File: src/rtl/truth_table_sweeper.sv
// Walks every input combination of a small combinational block in ascending order,
// captures its output after a settle interval and grades the table against a golden mask.
module truth_table_sweeper #(
    parameter int N_IN          = 3,
    parameter int SETTLE_CYCLES = 2
) (
    input  logic                 clk,
    input  logic                 rst_n,
    input  logic                 start,
    input  logic [2**N_IN-1:0]   expected,
    output logic [N_IN-1:0]      dut_in,
    input  logic                 dut_y,
    output logic                 busy,
    output logic                 done,
    output logic [2**N_IN-1:0]   table_out,
    output logic [N_IN:0]        mismatch_cnt,
    output logic                 first_fail_valid,
    output logic [N_IN-1:0]      first_fail_idx,
    output logic                 pass
);

    localparam int W  = 2**N_IN;
    localparam int CW = (SETTLE_CYCLES > 1) ? $clog2(SETTLE_CYCLES) : 1;

    typedef enum logic [1:0] {IDLE, DRIVE, DONE} state_t;

    state_t          state_q, state_d;
    logic [N_IN-1:0] idx_q, idx_d;
    logic [CW-1:0]   cnt_q, cnt_d;
    logic [N_IN-1:0] dut_in_q, dut_in_d;
    logic            busy_q, busy_d;
    logic            done_q, done_d;
    logic [W-1:0]    table_q, table_d;
    logic [N_IN:0]   mismatch_q, mismatch_d;
    logic            ffv_q, ffv_d;
    logic [N_IN-1:0] ffi_q, ffi_d;
    logic            pass_q, pass_d;

    logic            miss;
    logic [N_IN:0]   mismatch_next;
    logic            last_idx;

    always_ff @(posedge clk or negedge rst_n) begin
        if (!rst_n) begin
            state_q    <= IDLE;
            idx_q      <= '0;
            cnt_q      <= '0;
            dut_in_q   <= '0;
            busy_q     <= 1'b0;
            done_q     <= 1'b0;
            table_q    <= '0;
            mismatch_q <= '0;
            ffv_q      <= 1'b0;
            ffi_q      <= '0;
            pass_q     <= 1'b0;
        end else begin
            state_q    <= state_d;
            idx_q      <= idx_d;
            cnt_q      <= cnt_d;
            dut_in_q   <= dut_in_d;
            busy_q     <= busy_d;
            done_q     <= done_d;
            table_q    <= table_d;
            mismatch_q <= mismatch_d;
            ffv_q      <= ffv_d;
            ffi_q      <= ffi_d;
            pass_q     <= pass_d;
        end
    end

    // Sample edge folds the current bit into the count so pass sees the final total.
    always_comb begin
        miss          = (dut_y != expected[idx_q]);
        mismatch_next = mismatch_q + (N_IN+1)'(miss);
        last_idx      = (idx_q == N_IN'(W-1));
    end

    always_comb begin
        state_d    = state_q;
        idx_d      = idx_q;
        cnt_d      = cnt_q;
        dut_in_d   = dut_in_q;
        busy_d     = busy_q;
        done_d     = done_q;
        table_d    = table_q;
        mismatch_d = mismatch_q;
        ffv_d      = ffv_q;
        ffi_d      = ffi_q;
        pass_d     = pass_q;
        case (state_q)
            IDLE, DONE: begin
                if (start) begin
                    state_d    = DRIVE;
                    busy_d     = 1'b1;
                    done_d     = 1'b0;
                    idx_d      = '0;
                    cnt_d      = '0;
                    dut_in_d   = '0;
                    table_d    = '0;
                    mismatch_d = '0;
                    ffv_d      = 1'b0;
                    ffi_d      = '0;
                    pass_d     = 1'b0;
                end
            end
            DRIVE: begin
                if (cnt_q != CW'(SETTLE_CYCLES-1)) begin
                    cnt_d = cnt_q + CW'(1);
                end else begin
                    table_d[idx_q] = dut_y;
                    mismatch_d     = mismatch_next;
                    if (miss && !ffv_q) begin
                        ffv_d = 1'b1;
                        ffi_d = idx_q;
                    end
                    if (last_idx) begin
                        state_d  = DONE;
                        busy_d   = 1'b0;
                        done_d   = 1'b1;
                        dut_in_d = '0;
                        pass_d   = (mismatch_next == '0);
                    end else begin
                        idx_d    = idx_q + N_IN'(1);
                        dut_in_d = dut_in_q + N_IN'(1);
                        cnt_d    = '0;
                    end
                end
            end
            default: state_d = IDLE;
        endcase
    end

    assign dut_in           = dut_in_q;
    assign busy             = busy_q;
    assign done             = done_q;
    assign table_out        = table_q;
    assign mismatch_cnt     = mismatch_q;
    assign first_fail_valid = ffv_q;
    assign first_fail_idx   = ffi_q;
    assign pass             = pass_q;

endmodule
File: config.mk
export PLATFORM = ihp-sg13g2
export DESIGN_NAME = truth_table_sweeper
export DESIGN_NICKNAME = d
export VERILOG_FILES = /design/src/rtl/truth_table_sweeper.sv
export SDC_FILE = /design/constraint.sdc
export NUM_CORES = 1
export LEC_CHECK = 0
export BUFFER_PORTS_ARGS = -buffer_cell sg13g2_buf_2
export CORE_MARGIN = 24
export CORE_UTILIZATION = 25
export CTS_BUF_LIST = sg13g2_buf_2
export CTS_CLUSTER_SIZE = 5
export DETAILED_ROUTE_END_ITERATION = 10
export SLEW_MARGIN = 20
export SYNTH_ARGS = -nofsm -noshare
export SYNTH_HDL_FRONTEND = slang
export SYNTH_SLANG_ARGS = --single-unit
export TNS_END_PERCENT = 100
File: constraint.sdc
create_clock -name clk -period 1.5 [get_ports clk]
set_clock_uncertainty 0.15 [all_clocks]
set_input_delay 0.3 -clock clk [delete_from_list [all_inputs] [get_ports clk]]
set_output_delay 0.3 -clock clk [all_outputs]
set_load 0.005 [all_outputs]
==> results of run 1 <==
==> registers in the layout, summed over array words and instances, names as in the netlist <==
name	count
busy	1
cnt_q	1
state_q	2
first_fail_idx	3
pass	1
done	1
table_out	8
idx_q	3
dut_in	3
mismatch_cnt	4
first_fail_valid	1
==> final cells by class <==
type / count / area share, %
inverters: 9 / 1.43
flip-flops and latches: 28 / 40.0
repair buffers: 66 / 16.3
multi-input cells: 141 / 41.0
clock buffers: 5 / 1.32
==> where the power goes <==
| part | internal, mW | total [mW] | switching (mW) |
|---|---|---|---|
| sequential | 1.42 | 1.59 | 0.165 |
| combinational | 0.602 | 1.34 | 0.742 |
| clock | 0.0672 | 0.212 | 0.145 |
| total | 2.09 | 3.14 | 1.05 |
==> per-layer routing <==
layer   wire length (um)  vias to the layer above
Metal3              2990                       29
Metal1                 -                      819
Metal2              3320                      735
Metal4               139                        0
Metal5                 0                        -
==> repair_timing <==
item                                   4_1_cts  5_1_grt
endpoints found under the hold margin        0        0
setup endpoints to repair                    0        7
setup buffers                                0        3
gates resized for setup                      0        1
==> critical path, delay by kind of cell, from the launching register on <==
kind,cells,cell delay [ns]
DFF,1,0.22
buffers and inverters,4,0.46
and+or+nand+nor,2,0.25
AOI/OAI and AO/OA,3,0.22
==> metrics by stage <==
stage | hold WS, ns | instances | utilization, %
6_report | 0.0916 | 249 | 31.2
5_1_grt | 0.0851 | 249 | 31.2
4_1_cts | 0.0903 | 247 | 30.9
3_5_place_dp | 0.135 | 242 | 30.5
3_3_place_gp | 0.132 | 242 | 30.5
2_1_floorplan | 0.128 | 190 | -
==> how the worst max path moves through the flow <==
| stage | start | end |
|---|---|---|
| floorplan | idx_q[2] | first_fail_idx[0] |
| finish | idx_q[1] | mismatch_cnt[3] |
| CTS | idx_q[2] | first_fail_idx[2] |
| detailed placement | expected[0] | first_fail_idx[0] |
| global route | idx_q[1] | pass |
| global placement | expected[7] | first_fail_idx[2] |
==> cell usage in the layout, fill, tap and decap left out <==
master     n
nand4_1    5
and3_1     2
nand2b_1   7
or2_1      2
and4_1     2
dfrbpq_2   1
nor2_1    11
mux2_1     9
xor2_1     1
or4_1      1
nand3b_1   3
buf_2     45
dfrbpq_1  27
nor2b_1    4
a21oi_1   13
nand3_1    8
a21o_1     3
inv_1      9
a221oi_1   5
nor4_1     4
nor3_1     4
buf_1     25
and2_1     8
buf_4      1
o21ai_1   25
nand2_1   19
a22oi_1    5
==> logic make-up after synthesis <==
family / count (synthesis) / synth area share (%)
buffers and inverters: 21 / 5.02
AND/OR/NAND/NOR: 80 / 24.7
multiplexers: 9 / 5.58
XOR/XNOR: 1 / 0.496
AO/OA/AOI/OAI: 51 / 17.4
flip-flops: 28 / 46.8
==> impl_results.md, run 1 <==
- Total track usage: 3.54%
- DIE HEIGHT: 156 um
- Final TNS setup: 0 ns
- Final setup margin: 0.0724 ns
- Hold depth: 2
- Syn Area/Cell: 15.4 um2
- Cts hold-fix bufs: 0
- Initial Util: 26.6%
- RR Startpoint: idx_q[1]
- Vias/cell: 6.36
- Remaining DRCs: 0
- Layout Nets: 263
- GP Congestion: 0.521
- Critical Path Fanout Max: 8
- GR Util Metal3: 6.02%
- Wire length per cell: 25.9 um
- Hold endpoint: state_q[1]
- Initial antenna violation count: 0
- Metal4 Use GR: 0%
- Critical Path AT: 1.37 ns
- Pwr dens: 915 nW/um2
- Via count: 1583
- Max_slew headroom: 87.8%
- Synth cell types: 26
- Filler Cell Count: 748
- Slew @ Worst Pin: 0.306 ns
- Tapcells: 0
- Number of global-route vias before repair: 1569
- Cell area after layout: 3440 um2
- Clock buffer depth: 2
- Layout Area Growth over Synthesis: 17.3%
- Period utilization: 95.2%
- Reg2reg end: mismatch_cnt[3]
- Worst-path clk slew: 0.08 ns
- Hold Startpoint: start
- Die area: 24400 um2
- Required time of the critical path: 1.44 ns
- Inserted Diodes: 0
- Synth top area share: 46.8%
- Startpoint Class: flip-flop
- Register area: 1370 um2
- Main synth FF type: dfrbpq_1
- R2R depth: 9
- CTS tree: done
- #FFs+latches synth: 28
- Critical setup path kind: reg2reg
- Port buffer count: 33
- Reg2reg setup slack: 0.07 ns
- Routed WL: 6.45 mm
- Post-route total power: 3.14 mW
- Core footprint: 11000 um2
- Final setup viols: 0
- Status: complete, no violations
- GR peak layer: Metal2
- Routed Antenna Nets: 0
- Pre-antenna DRT Iters: 4
- Max-Cap Viols: 0
- Placed Area: 3370 um2
- Synth area leader: dfrbpq_1
- DR iter-0 viols: 81
- Post-Syn Nets: 202
- RSZ-0062 raised after global routing: false
- Die X: 156 um
- Share of cells above drive strength 1: 18.9%
- CP dominant cell by count: buf_2
- Io pins: 34
- Crit-path max cell delay: 0.22 ns
- P_leak: 486 nW
- Worst vdd ir: 7.85 mV
- First-pass GRT wire length: 9.80 mm
- Crit path capture type: flip-flop
- Cts bufs inserted: 5
- Fin crit period: 1.43 ns
- Final Hold Viols: 0
- Slowest-stage cell, CP: dfrbpq_1
- Worst-Skew Late Latency: 0.21 ns
- Largest net degree at the start of global routing: 9
- CTS Sinks: 28
- Fmax: 700 MHz
- Multi-input logic area: 1410 um2
- CTS H-Tree Depth: 2
- Grt ovf: 0
- Sequential share of the synthesized area: 46.8%
- Cell Area, Synth: 2930 um2
- Hold Crit Class: in2reg
- CTS Root Cell: buf_2
- Row cnt: 27
- CP cell instances: buf_2 -> and2_1 -> a22oi_1 -> buf_2 -> buf_2 -> buf_1 -> and4_1 -> a221oi_1 -> o21ai_1
- Top cells by area, synth: dfrbpq_1, o21ai_1, mux2_1, nand2_1, a21oi_1
- Pins over their slew limit: 0
- Max-fanout violation count: 0
- Post-synth top cells: dfrbpq_1, o21ai_1, nand2_1
- Detailed placer's ending HPWL: 5.14 mm
- Post-Synthesis Cells: 190
- Yosys warns: 1
- Metal2 GRT Util: 8.37%
- Pre-CTS setup slack: 0.00603 ns
- Most numerous cell in the Yosys netlist: dfrbpq_1
(Power assumes the default switching activity.)
==> inputs of run 2 (changes only) <==
--- a/config.mk
+++ b/config.mk
@@ -6,4 +6,5 @@
 export NUM_CORES = 1
 export LEC_CHECK = 0
+export ABC_AREA = 0
 export BUFFER_PORTS_ARGS = -buffer_cell sg13g2_buf_2
 export CORE_MARGIN = 24
@@ -12,4 +13,5 @@
 export CTS_CLUSTER_SIZE = 5
 export DETAILED_ROUTE_END_ITERATION = 10
+export PLACE_DENSITY = 0.49
 export SLEW_MARGIN = 20
 export SYNTH_ARGS = -nofsm -noshare
==> constraint.sdc (replaced) <==
create_clock -name clk -period 1.5 [get_ports clk]
set_clock_uncertainty 0.15 [all_clocks]
set_input_delay 0 -clock clk [delete_from_list [all_inputs] [get_ports clk]]
set_output_delay 0 -clock clk [all_outputs]
set_load 0.005 [all_outputs]
==> run 2 against run 1 <==
- core utilization rose by 0.18 points
- via count barely moved
- maximum frequency fell by 3.1%
- critical path type unchanged
- highest routed layer is now Metal5
- clock power rose by 6%
==> impl_results.md, run 2 (same netlist as run 1, synthesis figures left out) <==
- Clock buffer depth: 2 (unchanged)
- Detailed placer's ending HPWL: 5.47 mm (was 5.14 mm)
- Worst-path clk slew: 0.10 ns (was 0.08 ns)
- Hold endpoint: mismatch_cnt[1] (was state_q[1])
- Reg2reg end: first_fail_idx[0] (was mismatch_cnt[3])
- Hold depth: 5 (was 2)
- Io pins: 34 (unchanged)
- Row cnt: 27 (unchanged)
- Slew @ Worst Pin: 0.260 ns (was 0.306 ns)
- Worst-Skew Late Latency: 0.22 ns (was 0.21 ns)
- Wire length per cell: 27.4 um (was 25.9 um)
- Routed WL: 6.80 mm (was 6.45 mm)
- Die area: 24400 um2 (unchanged)
- Final Hold Viols: 0 (unchanged)
- Layout Area Growth over Synthesis: 18.0% (was 17.3%)
- Largest net degree at the start of global routing: 9 (unchanged)
- Placed Area: 3350 um2 (was 3370 um2)
- Fin crit period: 1.47 ns (was 1.43 ns)
- Core footprint: 11000 um2 (unchanged)
- Max_slew headroom: 89.6% (was 87.8%)
- DIE HEIGHT: 156 um (unchanged)
- Commonest non-fill, non-tap cells in the layout: buf_2, dfrbpq_1, o21ai_1, buf_1, nand2_1 (unchanged)
- CTS Root Cell: buf_2 (unchanged)
- Reg2reg setup slack: 0.03 ns (was 0.07 ns)
- CTS tree: done (unchanged)
- Tapcells: 0 (unchanged)
- Most common cell after layout, fill and taps aside: buf_2 (unchanged)
- Post-route total power: 3.17 mW (was 3.14 mW)
- CTS H-Tree Depth: 2 (unchanged)
- Routed Antenna Nets: 0 (unchanged)
- Grt ovf: 0 (unchanged)
- Status: complete, no violations (unchanged)
- Critical setup path kind: reg2reg (unchanged)
- Hold Startpoint: dut_y (was start)
- Pre-antenna DRT Iters: 4 (unchanged)
- Total track usage: 3.91% (was 3.54%)
- Inserted Diodes: 0 (unchanged)
- Number of flip-flops in the largest register: 8 (unchanged)
- Fmax: 679 MHz (was 700 MHz)
- Pwr dens: 917 nW/um2 (was 915 nW/um2)
- Final TNS setup: 0 ns (unchanged)
- R2R depth: 7 (was 9)
- Period utilization: 98.2% (was 95.2%)
- Cell area after layout: 3460 um2 (was 3440 um2)
- Die X: 156 um (unchanged)
- Critical Path AT: 1.42 ns (was 1.37 ns)
- Hold Crit Class: in2reg (unchanged)
- Max-fanout violation count: 0 (unchanged)
- Number of global-route vias before repair: 1625 (was 1569)
- Required time of the critical path: 1.44 ns (about the same)
- Critical Path Fanout Max: 8 (unchanged)
- Vias/cell: 6.38 (was 6.36)
- GP Congestion: 0.518 (was 0.521)
- Filler Cell Count: 760 (was 748)
- Final setup viols: 0 (unchanged)
- Initial Util: 26.6% (unchanged)
- Port buffer count: 33 (unchanged)
- Crit path capture type: flip-flop (unchanged)
- Layout Nets: 262 (was 263)
- Pins over their slew limit: 0 (unchanged)
- RSZ-0062 raised after global routing: true (was false)
- Startpoint Class: flip-flop (unchanged)
- DR iter-0 viols: 104 (was 81)
- CTS Sinks: 28 (unchanged)
- Via count: 1582 (was 1583)
- RR Startpoint: idx_q[2] (was idx_q[1])
- Worst vdd ir: 10.6 mV (was 7.85 mV)
- Initial antenna violation count: 0 (unchanged)
- Cts bufs inserted: 5 (unchanged)
- Share of cells above drive strength 1: 18.5% (was 18.9%)
- P_leak: 483 nW (was 486 nW)
- First-pass GRT wire length: 10.6 mm (was 9.80 mm)
- Remaining DRCs: 0 (unchanged)
- Max-Cap Viols: 0 (unchanged)
==> run 2: per-layer routing <==
metal   wire length [um]  vias up  track usage [%]  part of all wire [%]
Metal5                 6        -                0                 0.088
Metal4               186        2                0                   2.7
Metal3              3180       46             6.61                    47
Metal2              3430      722             9.29                    50
Metal1                 -      812                -                     -
==> run 2: worst max path at each step <==
stage / startpoint / endpoint / cells past startpoint
finish: idx_q[2] / first_fail_idx[0] / 7
global route: idx_q[2] / first_fail_idx[1] / 7
CTS: idx_q[2] / first_fail_idx[0] / 6
detailed placement: idx_q[1] / first_fail_idx[0] / 6
global placement: idx_q[1] / first_fail_idx[2] / 6
floorplan: idx_q[2] / first_fail_idx[0] / 6
==> run 2: cell type report <==
type,count,area (um2),share of cell area [%]
Sequential cell,28,1380,39.8
Inverter,9,49.0,1.42
Multi-Input combinational cell,141,1410,40.9
Clock buffer,5,45.4,1.31
Timing Repair Buffer,65,573,16.6
==> run 2: per-stage QoR <==
| stage | hold WS, ns | setup WS (ns) | util [%] | instances |
|---|---|---|---|---|
| CTS | 0.000334 | 0.00115 | 31.2 | 246 |
| detailed placement | 0.0215 | 0.0349 | 30.4 | 239 |
| floorplan | -0.0689 | 0.132 | - | 190 |
| finish | 0.00577 | 0.0273 | 31.4 | 248 |
| global placement | 0.0145 | 0.0607 | 30.4 | 239 |
| global route | 0.0148 | -0.0131 | 31.4 | 248 |
==> run 2: worst max-delay path, stage by stage, from the launching register on <==
cell and delay, ns:
dfrbpq_2 0.26, nor2b_1 0.17, a22oi_1 0.15, buf_1 0.10, nand3_1 0.05, nand4_1 0.18, buf_2 0.15, mux2_1 0.14
==> run 2: where the power goes <==
part / switching, mW / internal (mW)
Sequential: 0.165 / 1.42
Combinational: 0.746 / 0.611
Clock: 0.156 / 0.0676
Total: 1.07 / 2.10
==> run 2: what timing repair did <==
item                                    CTS  global route
resized for setup                         2             3
setup buffers                             0             2
hold buffers                              2             0
endpoints found under the setup margin    4             8
pin swaps                                 0             3
endpoints found under the hold margin     7             0
==> inputs of run 3 (changes only) <==
CELL_PAD_IN_SITES_DETAIL_PLACEMENT = 0   (was unset)
CELL_PAD_IN_SITES_GLOBAL_PLACEMENT = 1   (was unset)
PLACE_DENSITY = 0.56   (was 0.49)
clock period = 1.65 ns   (was 1.5 ns; I/O delays follow)
==> run 3 against run 2 <==
- routed wire length is 0.72% lower
- sequential power is 9% lower
- clock power is 9.8% lower
- final cell count is 2.8% lower
- count of clock-buffer cells in the layout stayed put
- critical path depth is 1 lower
- total power is 12% lower
- sequential share of layout area is 0.75 points higher
- sequential cell count stayed put
- critical path type unchanged
- highest routed layer is now Metal4
==> impl_results.md, run 3 (same netlist as run 1, synthesis figures left out) <==
- Status: complete, no violations (unchanged)
- Period utilization: 91.5% (was 98.2%)
- Final setup margin: 0.140 ns (was 0.0273 ns)
- Metal4 WL: 121 um (was 186 um)
- Metal2 Wirelength: 3.52 mm (was 3.43 mm)
- Core footprint: 11000 um2 (unchanged)
- Routed Antenna Nets: 0 (unchanged)
- First-pass GRT wire length: 10.5 mm (was 10.6 mm)
- Pins over their slew limit: 0 (unchanged)
- Final setup viols: 0 (unchanged)
- Critical Path Fanout Max: 6 (was 8)
- Critical Path AT: 1.46 ns (was 1.42 ns)
- Remaining DRCs: 0 (unchanged)
- Routed WL: 6.75 mm (was 6.80 mm)
- Row cnt: 27 (unchanged)
- Required time of the critical path: 1.60 ns (was 1.44 ns)
- Inserted Diodes: 0 (unchanged)
- Final Hold Viols: 0 (unchanged)
- Critical setup path kind: reg2reg (unchanged)
- Layout Nets: 255 (was 262)
- Pre-CTS setup slack: 0.156 ns (was 0.0349 ns)
- Fmax: 662 MHz (was 679 MHz)
- Final Hold Slack: 0.125 ns (was 0.00577 ns)
- Share of cells above drive strength 1: 15.8% (was 18.5%)
- Wire length per cell: 28.0 um (was 27.4 um)
- Internal Power: 1.85 mW (was 2.10 mW)
- Slowest-stage cell, CP: dfrbpq_1 (was dfrbpq_2)
- Clock buffer depth: 2 (unchanged)
- Worst-path clk slew: 0.09 ns (was 0.10 ns)
- DIE HEIGHT: 156 um (unchanged)
- Crit path capture type: flip-flop (unchanged)
- Crit-path max cell delay: 0.27 ns (was 0.26 ns)
- DR iter-0 viols: 137 (was 104)
- CTS resizes: 0 (was 2)
- Vias/cell: 6.41 (was 6.38)
- CTS H-Tree Depth: 2 (unchanged)
- CTS tree: done (unchanged)
- Detailed placer's ending HPWL: 5.35 mm (was 5.47 mm)
- Core Util, Final: 30.7% (was 31.4%)
- Cts hold-fix bufs: 3 (was 2)
- CP cell instances: mux2_1 -> a22oi_1 -> a21o_1 -> nand4_1 -> buf_1 -> mux2_1 (was nor2b_1 -> a22oi_1 -> buf_1 -> nand3_1 -> nand4_1 -> buf_2 -> mux2_1)
- Worst-Skew Late Latency: 0.22 ns (about the same)
- Die X: 156 um (unchanged)
- Layout Area Growth over Synthesis: 15.6% (was 18.0%)
- P_leak: 486 nW (was 483 nW)
- Grt ovf: 0 (unchanged)
- GP Congestion: 0.536 (was 0.518)
- Port buffer count: 33 (unchanged)
- Comb pwr share: 41.2% (was 42.8%)
- RSZ-0062 raised after global routing: false (was true)
- Worst vdd ir: 5.21 mV (was 10.6 mV)
- Max_slew headroom: 87.1% (was 89.6%)
- Slew @ Worst Pin: 0.324 ns (was 0.260 ns)
- Top Family by Delay on Critical Path: compound AO/OA/AOI/OAI gates (was simple AND/OR/NAND/NOR gates)
- Fin crit period: 1.51 ns (was 1.47 ns)
- Startpoint Class: flip-flop (unchanged)
- Setup Buffers After CTS: 0 (unchanged)
- Pwr dens: 827 nW/um2 (was 917 nW/um2)
- Buffers and inverters on the worst path: 1 (was 2)
- Max-Cap Viols: 0 (unchanged)
- Via count: 1544 (was 1582)
- Number of flip-flops in the largest register: 8 (unchanged)
- CTS Sinks: 28 (unchanged)
- CP dominant cell by count: mux2_1
- Sequential power share: 51.6% (was 50.1%)
- Pre-antenna DRT Iters: 4 (unchanged)
- Hold Crit Class: in2reg (unchanged)
- Uppermost layer routed: Metal4 (was Metal5)
- Initial Util: 26.6% (unchanged)
- Metal3 routed wirelength: 3.11 mm (was 3.18 mm)
- Clock power share: 7.2% (was 7.1%)
- Initial antenna violation count: 0 (unchanged)
- Max-fanout violation count: 0 (unchanged)
- Commonest non-fill, non-tap cells in the layout: buf_2, dfrbpq_1, o21ai_1 (was buf_2, dfrbpq_1, o21ai_1, buf_1, nand2_1)
- Cts bufs inserted: 5 (unchanged)
- Net Sw Frac: 34.0% (was 33.7%)
- Number of global-route vias before repair: 1600 (was 1625)
- Die area: 24400 um2 (unchanged)
- Largest net degree at the start of global routing: 9 (unchanged)
- CTS Root Cell: buf_2 (unchanged)
- Most common cell after layout, fill and taps aside: buf_2 (unchanged)
- Total track usage: 3.86% (was 3.91%)
- Sw Pwr: 951 uW (was 1.07 mW)
- Tapcells: 0 (unchanged)
- Final TNS setup: 0 ns (unchanged)
- Io pins: 34 (unchanged)
run 3: cell types whose count changed in the layout (fill, tap and decap cells not counted), sizes merged:
cell,before,now
dlygate4sd3,2,3
buf,68,60
run 3: path summary, 6_finish.rpt:
check	startpoint	endpoint	slack, ns	cells past startpoint
min in group asynchronous	rst_n	table_out[5]	0.24	2
setup / recovery	idx_q[2]	first_fail_idx[0]	0.14	6
hold / removal	expected[6]	mismatch_cnt[0]	0.13	6
max in group asynchronous	rst_n	busy	0.78	3
hold reg to reg	table_out[6]	table_out[6]	0.16	2
setup reg to reg	idx_q[2]	first_fail_idx[0]	0.14	6
run 3: worst min-delay path, stage by stage:
cell      delay (ns)
buf_2           0.05
mux2_1          0.09
a22oi_1         0.10
nand3_1         0.09
a21oi_1         0.07
nand2b_1        0.07
run 3: per-layer routing:
metal	track usage [%]	vias up
Metal1	-	800
Metal2	9.50	719
Metal3	6.28	25
Metal4	0	0
Metal5	0	-
run 3: power by group through the flow:
stage               Sequential (mW)  Combinational [mW]  Clock [mW]
finish                         1.44                1.15       0.202
global route                   1.48                1.31       0.245
CTS                            1.45                1.17       0.219
detailed placement             1.47                1.16           0
global placement               1.47                1.17           0
floorplan                      1.43               0.761           0
run 3: metrics by stage:
stage / cells / area (um2) / power (mW)
6_report: 241 / 3380 / 2.80
5_1_grt: 241 / 3380 / 3.03
4_1_cts: 241 / 3380 / 2.84
3_5_place_dp: 233 / 3290 / 2.63
3_3_place_gp: 233 / 3290 / 2.64
2_1_floorplan: 190 / 2930 / 2.19
run 3: layout make-up:
cell class              instances  area [um2]
repair buffers                 58         508
clock buffers                   5        45.4
fillers                       767        7640
flip-flops and latches         28        1370
inverters                       9        49.0
multi-input cells             141        1410
